--- config.mk ---
export PLATFORM = asap7
export DESIGN_NAME = mul_reservation_station
export DESIGN_NICKNAME = d
export VERILOG_FILES = /design/src/rtl/mul_reservation_station_pkg.sv /design/src/rtl/mul_rs_select.sv /design/src/rtl/mul_reservation_station.sv
export SDC_FILE = /design/constraint.sdc
export NUM_CORES = 1
export LEC_CHECK = 0
export ABC_AREA = 1
export BUFFER_PORTS_ARGS = -buffer_cell BUFx2_ASAP7_75t_R
export CORE_AREA = 0.5 0.5 44.6 44.8
export CORNER = WC
export CTS_CLUSTER_SIZE = 28
export DETAILED_ROUTE_END_ITERATION = 10
export DIE_AREA = 0 0 45.1 45.3
export GPL_TIMING_DRIVEN = 0
export PLACE_DENSITY = 0.52
export SYNTH_ARGS = -nofsm -noshare
export SYNTH_HDL_FRONTEND = slang
export SYNTH_SLANG_ARGS = --single-unit
--- constraint.sdc ---
# times in ps, capacitances in fF
create_clock -name clk -period 845 [get_ports clk]
set_clock_uncertainty 10 [all_clocks]
set_input_delay 42.25 -clock clk [delete_from_list [all_inputs] [get_ports clk]]
set_output_delay 42.25 -clock clk [all_outputs]
set_load 1 [all_outputs]
--- src/rtl/mul_reservation_station_pkg.sv ---
// Shared types for the RV32M multiply reservation station and the multiplier FU.
//   cdb_t              common data bus broadcast (valid, destination tag, result)
//   mul_rs_entry_t     one station slot: operand tags, ready bits, captured data, result tags
//   mul_issue_t        operands and tags driven to the multiplier while an op is in flight
//   mul_issue_state_t  issue handshake state, with the ISSUE_* constants
//   MUL_TYPE_*         operand signedness codes understood by the multiplier
package mul_reservation_station_pkg;

  localparam int PR_WIDTH  = 6;
  localparam int ROB_WIDTH = 4;

  localparam logic [1:0] MUL_TYPE_UU = 2'b11;
  localparam logic [1:0] MUL_TYPE_SS = 2'b00;
  localparam logic [1:0] MUL_TYPE_SU = 2'b10;

  typedef struct packed {
    logic                cdb_valid;
    logic [PR_WIDTH-1:0] phys_reg;
    logic [31:0]         data;
  } cdb_t;

  typedef struct packed {
    logic                 valid;
    logic [1:0]           mul_type;
    logic [PR_WIDTH-1:0]  ps1;
    logic                 ps1_rdy;
    logic [31:0]          ps1_data;
    logic [PR_WIDTH-1:0]  ps2;
    logic                 ps2_rdy;
    logic [31:0]          ps2_data;
    logic [ROB_WIDTH-1:0] rob;
    logic [PR_WIDTH-1:0]  pd;
    logic [4:0]           rd;
  } mul_rs_entry_t;

  typedef struct packed {
    logic [1:0]           mul_type;
    logic [31:0]          a;
    logic [31:0]          b;
    logic [ROB_WIDTH-1:0] rob;
    logic [PR_WIDTH-1:0]  pd;
    logic [4:0]           rd;
  } mul_issue_t;

  typedef logic [1:0] mul_issue_state_t;
  localparam mul_issue_state_t ISSUE_IDLE    = 2'd0;
  localparam mul_issue_state_t ISSUE_BUSY    = 2'd1;
  localparam mul_issue_state_t ISSUE_RELEASE = 2'd2;

  // MUL keeps only the low word, so its signedness is irrelevant; it shares
  // the unsigned path with MULHU.
  function automatic logic [1:0] mul_type_of(input logic [2:0] funct3);
    case (funct3)
      3'b001:  return MUL_TYPE_SS;
      3'b010:  return MUL_TYPE_SU;
      default: return MUL_TYPE_UU;
    endcase
  endfunction

  // Tag 0 is x0: it never produces a result, so a broadcast on it wakes nothing.
  function automatic logic cdb_hit(input cdb_t c, input logic [PR_WIDTH-1:0] tag);
    return c.cdb_valid && (c.phys_reg == tag) && (tag != '0);
  endfunction

endpackage

--- src/rtl/mul_rs_select.sv ---
// Lowest-index priority pick over a request vector.
//   req    in   N          request bits
//   found  out  1          any request set
//   idx    out  clog2(N)   index of the lowest set request (0 when none)
module mul_rs_select #(
  parameter int N = 4
) (
  input  logic [N-1:0]         req,
  output logic                 found,
  output logic [$clog2(N)-1:0] idx
);

  localparam int IDX_W = $clog2(N);

  // Scan from the top so the lowest set bit is written last.
  always_comb begin
    found = 1'b0;
    idx   = '0;
    for (int i = N - 1; i >= 0; i--) begin
      if (req[i]) begin
        found = 1'b1;
        idx   = IDX_W'(i);
      end
    end
  end

endmodule

--- src/rtl/mul_reservation_station.sv ---
// Reservation station for RV32M multiplies, between rename/dispatch and the multiplier FU.
// Holds ops until both sources are captured (at dispatch or by CDB snoop), picks the
// lowest-index ready op and runs the start/done handshake with the FU.
// Ports:
//   clk, rst (sync, active-high), branch (flush, same effect as rst on the station)
//   dispatch_*  op offered by dispatch; dispatch_ready = a free entry exists
//   cdb         result broadcast used for operand wakeup
//   mul_done    FU done; mul_start/mul_type/mul_a/mul_b/mul_rob/mul_phys_reg/mul_arch_reg to FU
// Build option MUL_RS_PERF_EN adds perf_issue_cnt (ops issued) and perf_full_cnt
// (cycles dispatch was stalled by a full station); both cleared by rst only.
//
// state   | meaning
// IDLE    | no op at the FU; issue the lowest ready entry if any
// BUSY    | mul_start high, operands held until mul_done
// RELEASE | mul_start low, operands held until the FU reports done again
module mul_reservation_station
  import mul_reservation_station_pkg::*;
#(
  parameter int NUM_ENTRIES = 4
) (
  input  logic                 clk,
  input  logic                 rst,
  input  logic                 branch,
  input  logic                 dispatch_valid,
  output logic                 dispatch_ready,
  input  logic [2:0]           dispatch_funct3,
  input  logic [PR_WIDTH-1:0]  dispatch_ps1,
  input  logic [PR_WIDTH-1:0]  dispatch_ps2,
  input  logic                 dispatch_ps1_rdy,
  input  logic                 dispatch_ps2_rdy,
  input  logic [31:0]          dispatch_ps1_data,
  input  logic [31:0]          dispatch_ps2_data,
  input  logic [ROB_WIDTH-1:0] dispatch_rob,
  input  logic [PR_WIDTH-1:0]  dispatch_pd,
  input  logic [4:0]           dispatch_rd,
  input  cdb_t                 cdb,
  input  logic                 mul_done,
  output logic                 mul_start,
  output logic [1:0]           mul_type,
  output logic [31:0]          mul_a,
  output logic [31:0]          mul_b,
  output logic [ROB_WIDTH-1:0] mul_rob,
  output logic [PR_WIDTH-1:0]  mul_phys_reg,
  output logic [4:0]           mul_arch_reg
`ifdef MUL_RS_PERF_EN
  ,
  output logic [31:0]          perf_issue_cnt,
  output logic [31:0]          perf_full_cnt
`endif
);

  localparam int IDX_W = $clog2(NUM_ENTRIES);

  mul_rs_entry_t    entries [NUM_ENTRIES];
  mul_rs_entry_t    dispatch_entry;
  mul_issue_t       issue_q;
  mul_issue_state_t state;

  logic [NUM_ENTRIES-1:0] free_req;
  logic [NUM_ENTRIES-1:0] ready_req;
  logic                   free_found;
  logic                   ready_found;
  logic [IDX_W-1:0]       free_idx;
  logic [IDX_W-1:0]       ready_idx;
  logic                   dispatch_fire;
  logic                   issue_fire;

  always_comb begin
    for (int i = 0; i < NUM_ENTRIES; i++) begin
      free_req[i]  = !entries[i].valid;
      ready_req[i] = entries[i].valid && entries[i].ps1_rdy && entries[i].ps2_rdy;
    end
  end

  mul_rs_select #(.N(NUM_ENTRIES)) u_free_select (
    .req   (free_req),
    .found (free_found),
    .idx   (free_idx)
  );

  mul_rs_select #(.N(NUM_ENTRIES)) u_ready_select (
    .req   (ready_req),
    .found (ready_found),
    .idx   (ready_idx)
  );

  // Only registered occupancy counts: a slot vacated by this cycle's issue is
  // offered from the next cycle, which also keeps dispatch off the issuing entry.
  assign dispatch_ready = free_found;
  assign dispatch_fire  = dispatch_valid && free_found;
  assign issue_fire     = (state == ISSUE_IDLE) && ready_found;

  // A source broadcast in the dispatch cycle would otherwise be missed, since
  // the entry is not yet valid for snooping.
  always_comb begin
    dispatch_entry          = '0;
    dispatch_entry.valid    = 1'b1;
    dispatch_entry.mul_type = mul_type_of(dispatch_funct3);
    dispatch_entry.ps1      = dispatch_ps1;
    dispatch_entry.ps1_rdy  = dispatch_ps1_rdy;
    dispatch_entry.ps1_data = dispatch_ps1_data;
    dispatch_entry.ps2      = dispatch_ps2;
    dispatch_entry.ps2_rdy  = dispatch_ps2_rdy;
    dispatch_entry.ps2_data = dispatch_ps2_data;
    dispatch_entry.rob      = dispatch_rob;
    dispatch_entry.pd       = dispatch_pd;
    dispatch_entry.rd       = dispatch_rd;
    if (!dispatch_ps1_rdy && cdb_hit(cdb, dispatch_ps1)) begin
      dispatch_entry.ps1_rdy  = 1'b1;
      dispatch_entry.ps1_data = cdb.data;
    end
    if (!dispatch_ps2_rdy && cdb_hit(cdb, dispatch_ps2)) begin
      dispatch_entry.ps2_rdy  = 1'b1;
      dispatch_entry.ps2_data = cdb.data;
    end
  end

  always_ff @(posedge clk) begin
    if (rst || branch) begin
      for (int i = 0; i < NUM_ENTRIES; i++) begin
        entries[i] <= '0;
      end
      issue_q <= '0;
      state   <= ISSUE_IDLE;
    end else begin
      for (int i = 0; i < NUM_ENTRIES; i++) begin
        if (entries[i].valid) begin
          if (!entries[i].ps1_rdy && cdb_hit(cdb, entries[i].ps1)) begin
            entries[i].ps1_rdy  <= 1'b1;
            entries[i].ps1_data <= cdb.data;
          end
          if (!entries[i].ps2_rdy && cdb_hit(cdb, entries[i].ps2)) begin
            entries[i].ps2_rdy  <= 1'b1;
            entries[i].ps2_data <= cdb.data;
          end
        end
      end

      if (issue_fire) begin
        entries[ready_idx].valid <= 1'b0;
      end
      if (dispatch_fire) begin
        entries[free_idx] <= dispatch_entry;
      end

      case (state)
        ISSUE_IDLE: begin
          if (ready_found) begin
            issue_q.mul_type <= entries[ready_idx].mul_type;
            issue_q.a        <= entries[ready_idx].ps1_data;
            issue_q.b        <= entries[ready_idx].ps2_data;
            issue_q.rob      <= entries[ready_idx].rob;
            issue_q.pd       <= entries[ready_idx].pd;
            issue_q.rd       <= entries[ready_idx].rd;
            state            <= ISSUE_BUSY;
          end
        end
        ISSUE_BUSY: begin
          if (mul_done) state <= ISSUE_RELEASE;
        end
        ISSUE_RELEASE: begin
          if (mul_done) state <= ISSUE_IDLE;
        end
        default: state <= ISSUE_IDLE;
      endcase
    end
  end

  assign mul_start    = (state == ISSUE_BUSY);
  assign mul_type     = issue_q.mul_type;
  assign mul_a        = issue_q.a;
  assign mul_b        = issue_q.b;
  assign mul_rob      = issue_q.rob;
  assign mul_phys_reg = issue_q.pd;
  assign mul_arch_reg = issue_q.rd;

`ifdef MUL_RS_PERF_EN
  // A flush in the issue cycle cancels the transition, so it is not counted.
  always_ff @(posedge clk) begin
    if (rst) begin
      perf_issue_cnt <= '0;
      perf_full_cnt  <= '0;
    end else begin
      if (issue_fire && !branch) perf_issue_cnt <= perf_issue_cnt + 32'd1;
      if (dispatch_valid && !dispatch_ready) perf_full_cnt <= perf_full_cnt + 32'd1;
    end
  end
`endif

endmodule

==> results of run 1 <==
## repair_timing
item | in CTS | in global routing
hold endpoints to repair | 375 | 0
hold buffers | 208 | 0
setup buffers | 0 | 0
endpoints found under the setup margin | 0 | 0
## where the power goes
group          total [W]  internal (W)  leakage (nW)  switching, W
sequential      0.000545      0.000537          1250    0.00000720
clock           0.000521      0.000320           343      0.000201
combinational   0.000211     0.0000705          4570      0.000136
## worst min-delay path, cell delays in order
cell and delay, ps:
BUFx2 23, INVx1 21, AOI21x1 29, OAI21x1 24
AOI21x1 14
## Yosys cell counts, drive strengths merged
library cell  instances
AO31                  1
OAI22                11
OA211                 1
MAJ                   1
DFFHQN              467
OR2                   3
AO32                106
OR4                   3
XNOR2                19
NOR3                 74
INV                 591
NAND2                62
AND2                 19
AND3                 76
NAND3               182
OR3                   8
OA22                  1
AOI211                2
XOR2                 25
AND4                  6
OAI21               624
NOR2                313
OA21                  4
AO22                  2
AO21                103
BUF                 431
AOI22                 5
AOI21               639
## logic make-up after synthesis
kind of cell,count (synthesis)
AO/OA/AOI/OAI,1499
XOR/XNOR,44
adder cells (fa/ha/maj),1
buffers and inverters,1022
flip-flops,467
AND/OR/NAND/NOR,746
## routing by layer
layer | global-route usage [%] | share of wire [%] | vias up
M7 | 0 | 0 | -
M6 | 0 | 0 | 0
M5 | 1.61 | 2.4 | 0
M4 | 3.04 | 9.6 | 307
M3 | 21.1 | 49 | 2294
M2 | 22.9 | 39 | 21300
M1 | - | - | 13300
## through the flow
| step | power, W | cell area, um2 | worst slack, ps | hold WS [ps] | utilization (%) |
|---|---|---|---|---|---|
| after floorplan | 0.000712 | 463 | 405 | 45.5 | - |
| after global placement | 0.000757 | 488 | 280 | 73.4 | 25.2 |
| after detailed placement | 0.000758 | 488 | 281 | 73.1 | 25.2 |
| after CTS | 0.00128 | 519 | 259 | 0.510 | 26.8 |
| after global routing | 0.00130 | 519 | 233 | 2.53 | 26.8 |
| final | 0.00128 | 519 | 243 | -0.586 | 26.8 |
## layout make-up
type,count,share of cell area (%)
multi-input cells,2290,51.1
flip-flops and latches,467,26.2
plain buffers,431,6.79
repair buffers,395,5.54
inverters,591,5.03
clock buffers,50,3.01
well taps,408,2.29
clock inverters,2,0.0281
## worst max path at each step
stage / depth (start not counted) / endpoint / slack (ps) / startpoint
final: 8 / entries[1][75] / 243 / entries[1][95]
after global routing: 8 / entries[1][34] / 233 / entries[1][95]
after CTS: 8 / entries[1][77] / 259 / entries[1][95]
after detailed placement: 10 / mul_a[28] / 281 / entries[3][95]
after global placement: 7 / entries[1][81] / 280 / entries[1][95]
after floorplan: 10 / mul_a[10] / 405 / entries[3][95]
==> out/metrics.yaml, run 1 <==
die_h_um: 45.3
first_iter_violations: 469
diodes: 0
grt_pass1_wl_mm: 23.7
ant_nets: 0
clock_latency_ps: 126
dp.cells: 4374
layout-drive-gt1-share_pct: 23.3
initial_utilization_pct: 23.9
synth_largest_area_cell: "DFFHQNx1"
hp-start: "dispatch_ps1_data[27]"
synth.distinct_cells: 43
cp_slowest_cell: "DFFHQNx1"
arrival_ps: 697
tightest_slew_ps: 187
numCtsBuffers: 30
clkTransAtPathRegs_ps: 23
rows: 163
layout.nets: 4346
ioPinCount: 223
ys_seq_elements: 467
finalSetupViolCount: 0
fin_crit_sh_pct: 71.2
cp-start-kind: "register"
tritoncts: "built"
path_max_fanout: 10
cp.required_ps: 941
synth_comb_area_leader: "compound AO/OA/AOI/OAI gates"
p_leak_nw: 6170
yosys.area.top_type_share_pct: 29.4
synth.top_cells.by_area: "DFFHQNx1, AOI21x1, OAI21x1"
wl_per_cell_um: 3.80
largest_register: "entries"
reg2reg_setup_slack_ps: 243
cts_buffer_depth: 3
regArea_um2: 136
synth-xor-area-share_pct: 1.53
fillers: 8989
port_buffers: 187
crit_chain: "AND2x2, BUFx2, NAND2x1, INVx2, BUFx2, OAI21x1, AOI21x1, BUFx2"
finalNonFillerCells: 4634
overflow: 0
largest_reg_flops: 384
die_area_um2: 2040
post_cts_resized: 0
setup_tns_ps: 0
synthAdderAreaFrac_pct: 0.0283
dr_total_vias: 37200
ir_drop_mv: 1.51
wl_m4_mm: 1.69
cp_common_cell: "BUFx2"
die_w_um: 45.1
final_common_cell: "BUFx2"
timing.slew.headroom_pct: 41.7
multi_input_area_um2: 265
final-max-slew-violation-count: 0
path_class: "register to register"
core-area_um2: 1940
worst_r2r_endpoint: "entries[1][75]"
grt_usage_pct: 10.0
critPathMaxStageDelay_ps: 110
grt_pass1_vias: 32400
vias_per_cell: 8.02
dp_hpwl_mm: 13.2
status: "complete, but fails checks"
ys_warn_count: 1
finalCriticalPeriod_ps: 602
hold_violations: 1
end_kind: "register"
timing.hold.ws_ps: -0.586
wl_m2_mm: 6.84
gp_congestion: 0.599
rsz0062_at_grt: "false"
grt_max_degree: 20
htreeDepth: 1
syn-num-nets: 3919
firstDrtPassIters: 6
cts-root-buf: "BUFx16f"
r2r-start: "entries[1][95]"
routed_wl_mm: 17.6
r2r_cells: 8
yosys.area_share.simple_pct: 18.5
syn_area_um2: 463
max_clock_freq_mhz: 1660
avgSynthCellArea_um2: 0.123
layout_common_cells: "BUFx2, AOI21x1, OAI21x1"
hold_depth: 5
route.detailed.drc: 0
p_per_area_nw_per_um2: 2460
wl_m3_mm: 8.65
synth_cells: 3779
crit_buf_inv: 4
critPathTopFamily: "buffers and inverters"
violations: "hold timing"
synth_compound_area_share_pct: 37.3
clock-sinks: 467
seq_area_frac_synth_pct: 29.4
maxCapViolations: 0
hold_class: "input port to register"
min_to: "entries[0][81]"
area_growth_syn_to_layout_pct: 12.2
No activity file was read; power rests on OpenSTA's default activity.
==> run 2: changes to the inputs <==
Clock period 845 ps to 560 ps, I/O delays scaled along.
==> run 2 against run 1 <==
The flow now finishes without violations. Worst hold slack gained 8.1 ps. Critical path depth is the same. Register-to-register slack got worse by 240 ps. Cell count is 0.91% higher. Critical path type unchanged. Critical endpoint is now mul_b[10]. Largest power group unchanged.
==> out/metrics.yaml, run 2 (synthesized netlist as in run 1, its figures left out) <==
status: "complete, no violations"
pwr-share-clk_pct: 40.7
dr_total_vias: 37400
crit_buf_inv: 3
hold_depth: 6
tightest_slew_ps: 187
rows: 163
wl_m4_mm: 1.71
finalCriticalPeriod_ps: 558
setup_ws_ps: 1.79
power.switching_w: 0.000520
vias_per_cell: 8.01
grt_pass1_wl_mm: 23.8
wl_m2_mm: 6.87
initial_utilization_pct: 23.9
overflow: 0
first_iter_violations: 543
core-area_um2: 1940
pwr-share-seq_pct: 42.7
fillers: 8985
arrival_ps: 659
pre_cts_slack_ps: -4.37
cp.required_ps: 661
crit_chain: "OR3x1, BUFx3, BUFx2, BUFx2, NAND3x1, AOI21x1, NOR2x1, AOI21x1"
diodes: 0
reg2reg_setup_slack_ps: 2
sw_frac_of_total_pct: 27.0
worst_r2r_endpoint: "mul_b[10]"
cp_slowest_cell: "DFFHQNx1"
port_buffers: 187
end_kind: "register"
dp_hpwl_mm: 13.2
grt_max_degree: 20
die_h_um: 45.3
cts_buffer_depth: 3
p_int_w: 0.00140
final-max-slew-violation-count: 0
wl_per_cell_um: 3.79
largest_register: "entries"
critPathTopFamily: "buffers and inverters"
grt_usage_pct: 10.1
maxCapViolations: 0
p_leak_nw: 6230
cp.depth: 8
cts-root-buf: "BUFx16f"
ioPinCount: 223
hp-start: "dispatch_ps1_data[25]"
regArea_um2: 136
min_to: "entries[3][79]"
p_per_area_nw_per_um2: 3690
r2r-start: "entries[0][95]"
route.detailed.drc: 0
numCtsBuffers: 30
clock_latency_ps: 127
die_w_um: 45.1
layout-drive-gt1-share_pct: 24.0
layout.nets: 4388
cp-start-kind: "register"
multi_input_area_um2: 265
p_total_w: 0.00193
firstDrtPassIters: 4
grt_pass1_vias: 32500
timing.slew.headroom_pct: 41.6
finalSetupViolCount: 0
die_area_um2: 2040
ant_nets: 0
fin_crit_sh_pct: 99.7
path_max_fanout: 10
r2r_cells: 8
area_growth_syn_to_layout_pct: 13.0
p_comb_share_pct: 16.6
wl_m3_mm: 8.69
timing.hold.ws_ps: 7.55
largest_reg_flops: 384
hold_violations: 0
max_clock_freq_mhz: 1790
htreeDepth: 1
clkTransAtPathRegs_ps: 23
final_common_cell: "BUFx2"
ir_drop_mv: 2.29
layout_common_cells: "BUFx2, AOI21x1, OAI21x1"
tritoncts: "built"
routed_wl_mm: 17.7
gp_congestion: 0.599
critPathMaxStageDelay_ps: 105
clock-sinks: 467
path_class: "register to register"
hold_class: "input port to register"
## run 2: cell count changes in the layout (fill, tap and decap cells not counted), sizes merged
cell	previous run	this run
BUF	876	918
## run 2: metal layers
metal / part of all wire [%] / track usage [%] / up-vias
M1: - / - / 13400
M2: 39 / 23.0 / 21400
M3: 49 / 21.1 / 2363
M4: 9.6 / 3.13 / 306
M5: 2.6 / 1.77 / 2
M6: 0 / 0 / 0
M7: 0 / 0 / -
## run 2: timing repair
item                                   4_1_cts  5_1_grt
setup buffers                                0        8
resized for setup                            6       25
hold buffers                               242        0
endpoints found under the hold margin      376        0
pin swaps                                    0        2
setup endpoints to repair                   23      124
## run 2: how the worst max path moves through the flow
stage                         startpoint        endpoint  slack, ps
after floorplan           entries[3][95]       mul_a[10]        120
final                     entries[0][95]       mul_b[10]          2
after CTS                 entries[1][95]      mul_rob[3]          2
after global placement    entries[1][95]  entries[1][81]         -5
after detailed placement  entries[3][95]       mul_a[28]         -4
after global routing      entries[3][95]       mul_b[21]       -0.7
## run 2: area by class of cell
class	instances	area share, %
Clock buffer	50	2.99
Sequential cell	467	26.0
Timing Repair Buffer	437	6.10
Tap cell	408	2.27
Multi-Input combinational cell	2290	50.7
Buffer	431	6.85
Clock inverter	2	0.0279
Inverter	591	5.00
## run 2: power by group through the flow
stage,logic [W],registers (W),clock network (W)
5_1_grt,0.000333,0.000823,0.000812
3_5_place_dp,0.000293,0.000847,0
6_report,0.000321,0.000822,0.000785
2_1_floorplan,0.000226,0.000845,0
3_3_place_gp,0.000292,0.000847,0
4_1_cts,0.000319,0.000823,0.000789
## run 2: worst min-delay path: stages
cell and delay (ps):
BUFx2 23, BUFx2 26, INVx1 18, AOI21x1 29, OAI21x1 25, AOI21x1 14
## run 2: per-stage QoR
| step | instances | instance area [um2] | utilization (%) | setup TNS, ps |
|---|---|---|---|---|
| floorplan | 3779 | 463 | - | 0 |
| global placement | 4374 | 488 | 25.2 | -27.3 |
| detailed placement | 4374 | 488 | 25.2 | -16.1 |
| CTS | 4668 | 522 | 27.0 | 0 |
| global route | 4676 | 523 | 27.0 | -0.733 |
| finish | 4676 | 523 | 27.0 | 0 |
==> run 3: changes to the inputs <==
--- a/config.mk
+++ b/config.mk
@@ -6,13 +6,12 @@
 export NUM_CORES = 1
 export LEC_CHECK = 0
-export ABC_AREA = 1
 export BUFFER_PORTS_ARGS = -buffer_cell BUFx2_ASAP7_75t_R
-export CORE_AREA = 0.5 0.5 44.6 44.8
+export CORE_AREA = 0.5 0.5 27.8 28
 export CORNER = WC
 export CTS_CLUSTER_SIZE = 28
 export DETAILED_ROUTE_END_ITERATION = 10
-export DIE_AREA = 0 0 45.1 45.3
+export DIE_AREA = 0 0 28.3 28.5
 export GPL_TIMING_DRIVEN = 0
-export PLACE_DENSITY = 0.52
+export PLACE_DENSITY = 0.93
 export SYNTH_ARGS = -nofsm -noshare
 export SYNTH_HDL_FRONTEND = slang
--- a/constraint.sdc
+++ b/constraint.sdc
@@ -4,3 +4,3 @@
 set_input_delay 28 -clock clk [delete_from_list [all_inputs] [get_ports clk]]
 set_output_delay 28 -clock clk [all_outputs]
-set_load 1 [all_outputs]
+set_load 0.5 [all_outputs]
==> run 3 against run 2 <==
The run now ends with hold timing, setup timing unresolved. Setup slack got worse by 22 ps. Clock power decreased by 17%. Clock-buffer cell count is 11 lower. First-iteration DRC count rose to 3.0 times the previous value. Cell count decreased by 2.4%. Combinational power decreased by 3%. Synthesized area fell by 1.6%. Register-to-register slack lost 22 ps. Non-clock buffer count up 337.
==> out/metrics.yaml, run 3 <==
status: "complete, but fails checks"
violations: "hold timing, setup timing"
dr_total_vias: 43700
initial_utilization_pct: 61.4
synthArstFlopShare_pct: 0
final-max-slew-violation-count: 0
timing.slew.headroom_pct: 53.8
synth.distinct_cells: 43
layout-drive-gt1-share_pct: 48.4
htreeDepth: 1
max_clock_freq_mhz: 1720
yosys.area_share.simple_pct: 16.5
finalNonFillerCells: 4564
avgSynthCellArea_um2: 0.125
port_buffers: 209
p_total_w: 0.00179
placed_area_um2: 478
r2r-start: "entries[1][95]"
clock-sinks: 467
synth_compound_area_share_pct: 37.2
synthTopCellsByCount: "BUFx2, DFFHQNx1, INVx1"
die_w_um: 28.3
finalSetupViolCount: 67
wl_m4_mm: 4.09
final_area_um2: 522
path_class: "register to register"
largest_register: "entries"
clkTransAtPathRegs_ps: 33
area_growth_syn_to_layout_pct: 14.7
ys_seq_elements: 467
setup_ws_ps: -20.3
overflow: 0
ioPinCount: 223
ant_nets: 0
hold_violations: 1
routed_wl_mm: 16.9
clock_latency_ps: 154
synth_comb_area_leader: "compound AO/OA/AOI/OAI gates"
final_common_cell: "BUFx2"
yosys.area.top_type_share_pct: 29.9
hold_class: "input port to register"
fin_crit_sh_pct: 104
layout_common_cells: "BUFx2, DFFHQNx1, INVx1"
p_int_w: 0.00130
core-area_um2: 742
cp-start-kind: "register"
reg2reg_setup_slack_ps: -20
numCtsBuffers: 27
vias_per_cell: 9.57
cts_buffer_depth: 3
cts-root-buf: "BUFx8"
worst_r2r_endpoint: "entries[1][80]"
dp_hpwl_mm: 12.0
cp.required_ps: 669
tightest_slew_ps: 148
largest_reg_flops: 384
syn-num-nets: 3781
gp_congestion: 0.717
synth.top_cells.by_area: "DFFHQNx1, BUFx2, AO21x1"
grt_max_degree: 25
tritoncts: "built"
layout.nets: 4430
wl_m3_mm: 7.51
synth-xor-area-share_pct: 1.95
yosysMostFrequentCell: "BUFx2"
die_h_um: 28.5
dp.cells: 4103
r2r_cells: 9
route.detailed.drc: 0
timing.hold.ws_ps: -1.85
power.switching_w: 0.000480
first_iter_violations: 1617
synth_cells: 3641
wl_m2_mm: 3.86
syn_area_um2: 455
synthFlopType: "DFFHQNx1"
grt_pass1_vias: 37300
maxCapViolations: 0
diodes: 0
path_max_fanout: 10
pwr-share-clk_pct: 36.3
pwr-share-seq_pct: 46.3
finalCriticalPeriod_ps: 580
wl_per_cell_um: 3.71
firstDrtPassIters: 6
p_per_area_nw_per_um2: 3420
grt_pass1_wl_mm: 23.0
sw_frac_of_total_pct: 26.9
ir_drop_mv: 2.62
die_area_um2: 807
critPathLaunch: "entries[1][95]"
ys_warn_count: 1
p_comb_share_pct: 17.4
setup_tns_ps: -421
end_kind: "register"
critical_path.endpoint: "entries[1][80]"
fillers: 3025
p_leak_nw: 7310
arrival_ps: 690
seq_area_frac_synth_pct: 29.9
rows: 101
synthAdderAreaFrac_pct: 0
synth_largest_area_cell: "DFFHQNx1"
grt_usage_pct: 23.7
-- run 3: how the worst min path moves through the flow --
stage / from / to / slack (ps) / depth (start not counted)
global placement: dispatch_rob[1] / entries[2][12] / 64 / 2
CTS: dispatch_ps2_data[25] / entries[0][40] / 0.1 / 5
global route: dispatch_ps1_data[28] / entries[2][82] / 0.2 / 5
finish: dispatch_ps2[1] / entries[1][49] / -2 / 5
floorplan: dispatch_ps2[1] / entries[0][49] / 31 / 1
detailed placement: dispatch_rob[1] / entries[1][12] / 64 / 2
-- run 3: critical path: stages (launching register included) --
cell and delay, ps:
DFFHQNx1 82, BUFx3 48, INVx1 38, OR4x1 63, BUFx3 46, NAND2x1 30, BUFx3 63, BUFx3 63
AO211x2 50, OA31x2 43
-- run 3: layout make-up --
type                            instances  area (um2)  area share (%)
Clock buffer                           39        11.2            2.15
Multi-Input combinational cell       2154         254            48.7
Sequential cell                       467         136            26.1
Timing Repair Buffer                  620        45.2            8.66
Clock inverter                         11        1.30           0.248
Inverter                              435        19.0            3.65
Buffer                                585        47.8            9.14
Tap cell                              253        7.38            1.41
-- run 3: power by group through the flow --
| stage | Combinational (W) | Clock [W] | Sequential [W] |
|---|---|---|---|
| floorplan | 0.000194 | 0 | 0.000849 |
| global placement | 0.000254 | 0 | 0.000852 |
| detailed placement | 0.000257 | 0 | 0.000853 |
| CTS | 0.000293 | 0.000632 | 0.000828 |
| global route | 0.000311 | 0.000653 | 0.000829 |
| finish | 0.000310 | 0.000649 | 0.000828 |
-- run 3: cell families (layout without fill, tap and decap cells) --
kind of cell,Yosys count,count (layout)
AO/OA/AOI/OAI,1295,1295
buffers and inverters,1021,1690
AND/OR/NAND/NOR,803,804
flip-flops,467,467
XOR/XNOR,55,55
-- run 3: metal layers --
metal | GRT usage, % | vias to the layer above | share of wire (%)
M7 | 0.205 | - | 0.17
M6 | 0.648 | 12 | 1.2
M1 | - | 14300 | -
M5 | 9.78 | 161 | 7.4
M2 | 44.9 | 21500 | 23
M3 | 45.5 | 6341 | 44
M4 | 16.3 | 1405 | 24
-- run 3: repair_timing --
action	in CTS	in global routing
hold endpoints to repair	363	4
gates cloned	0	1
hold buffers	392	2
setup endpoints to repair	212	167
gates resized for setup	28	41
pin swaps	4	4
setup buffers	3	14
-- run 3: through the flow --
step           util [%]  setup slack [ps]
2_1_floorplan         -              64.1
3_3_place_gp       64.4             -60.4
3_5_place_dp       64.4             -62.3
4_1_cts            70.1             -13.7
5_1_grt            70.4             -4.70
6_report           70.4             -20.3
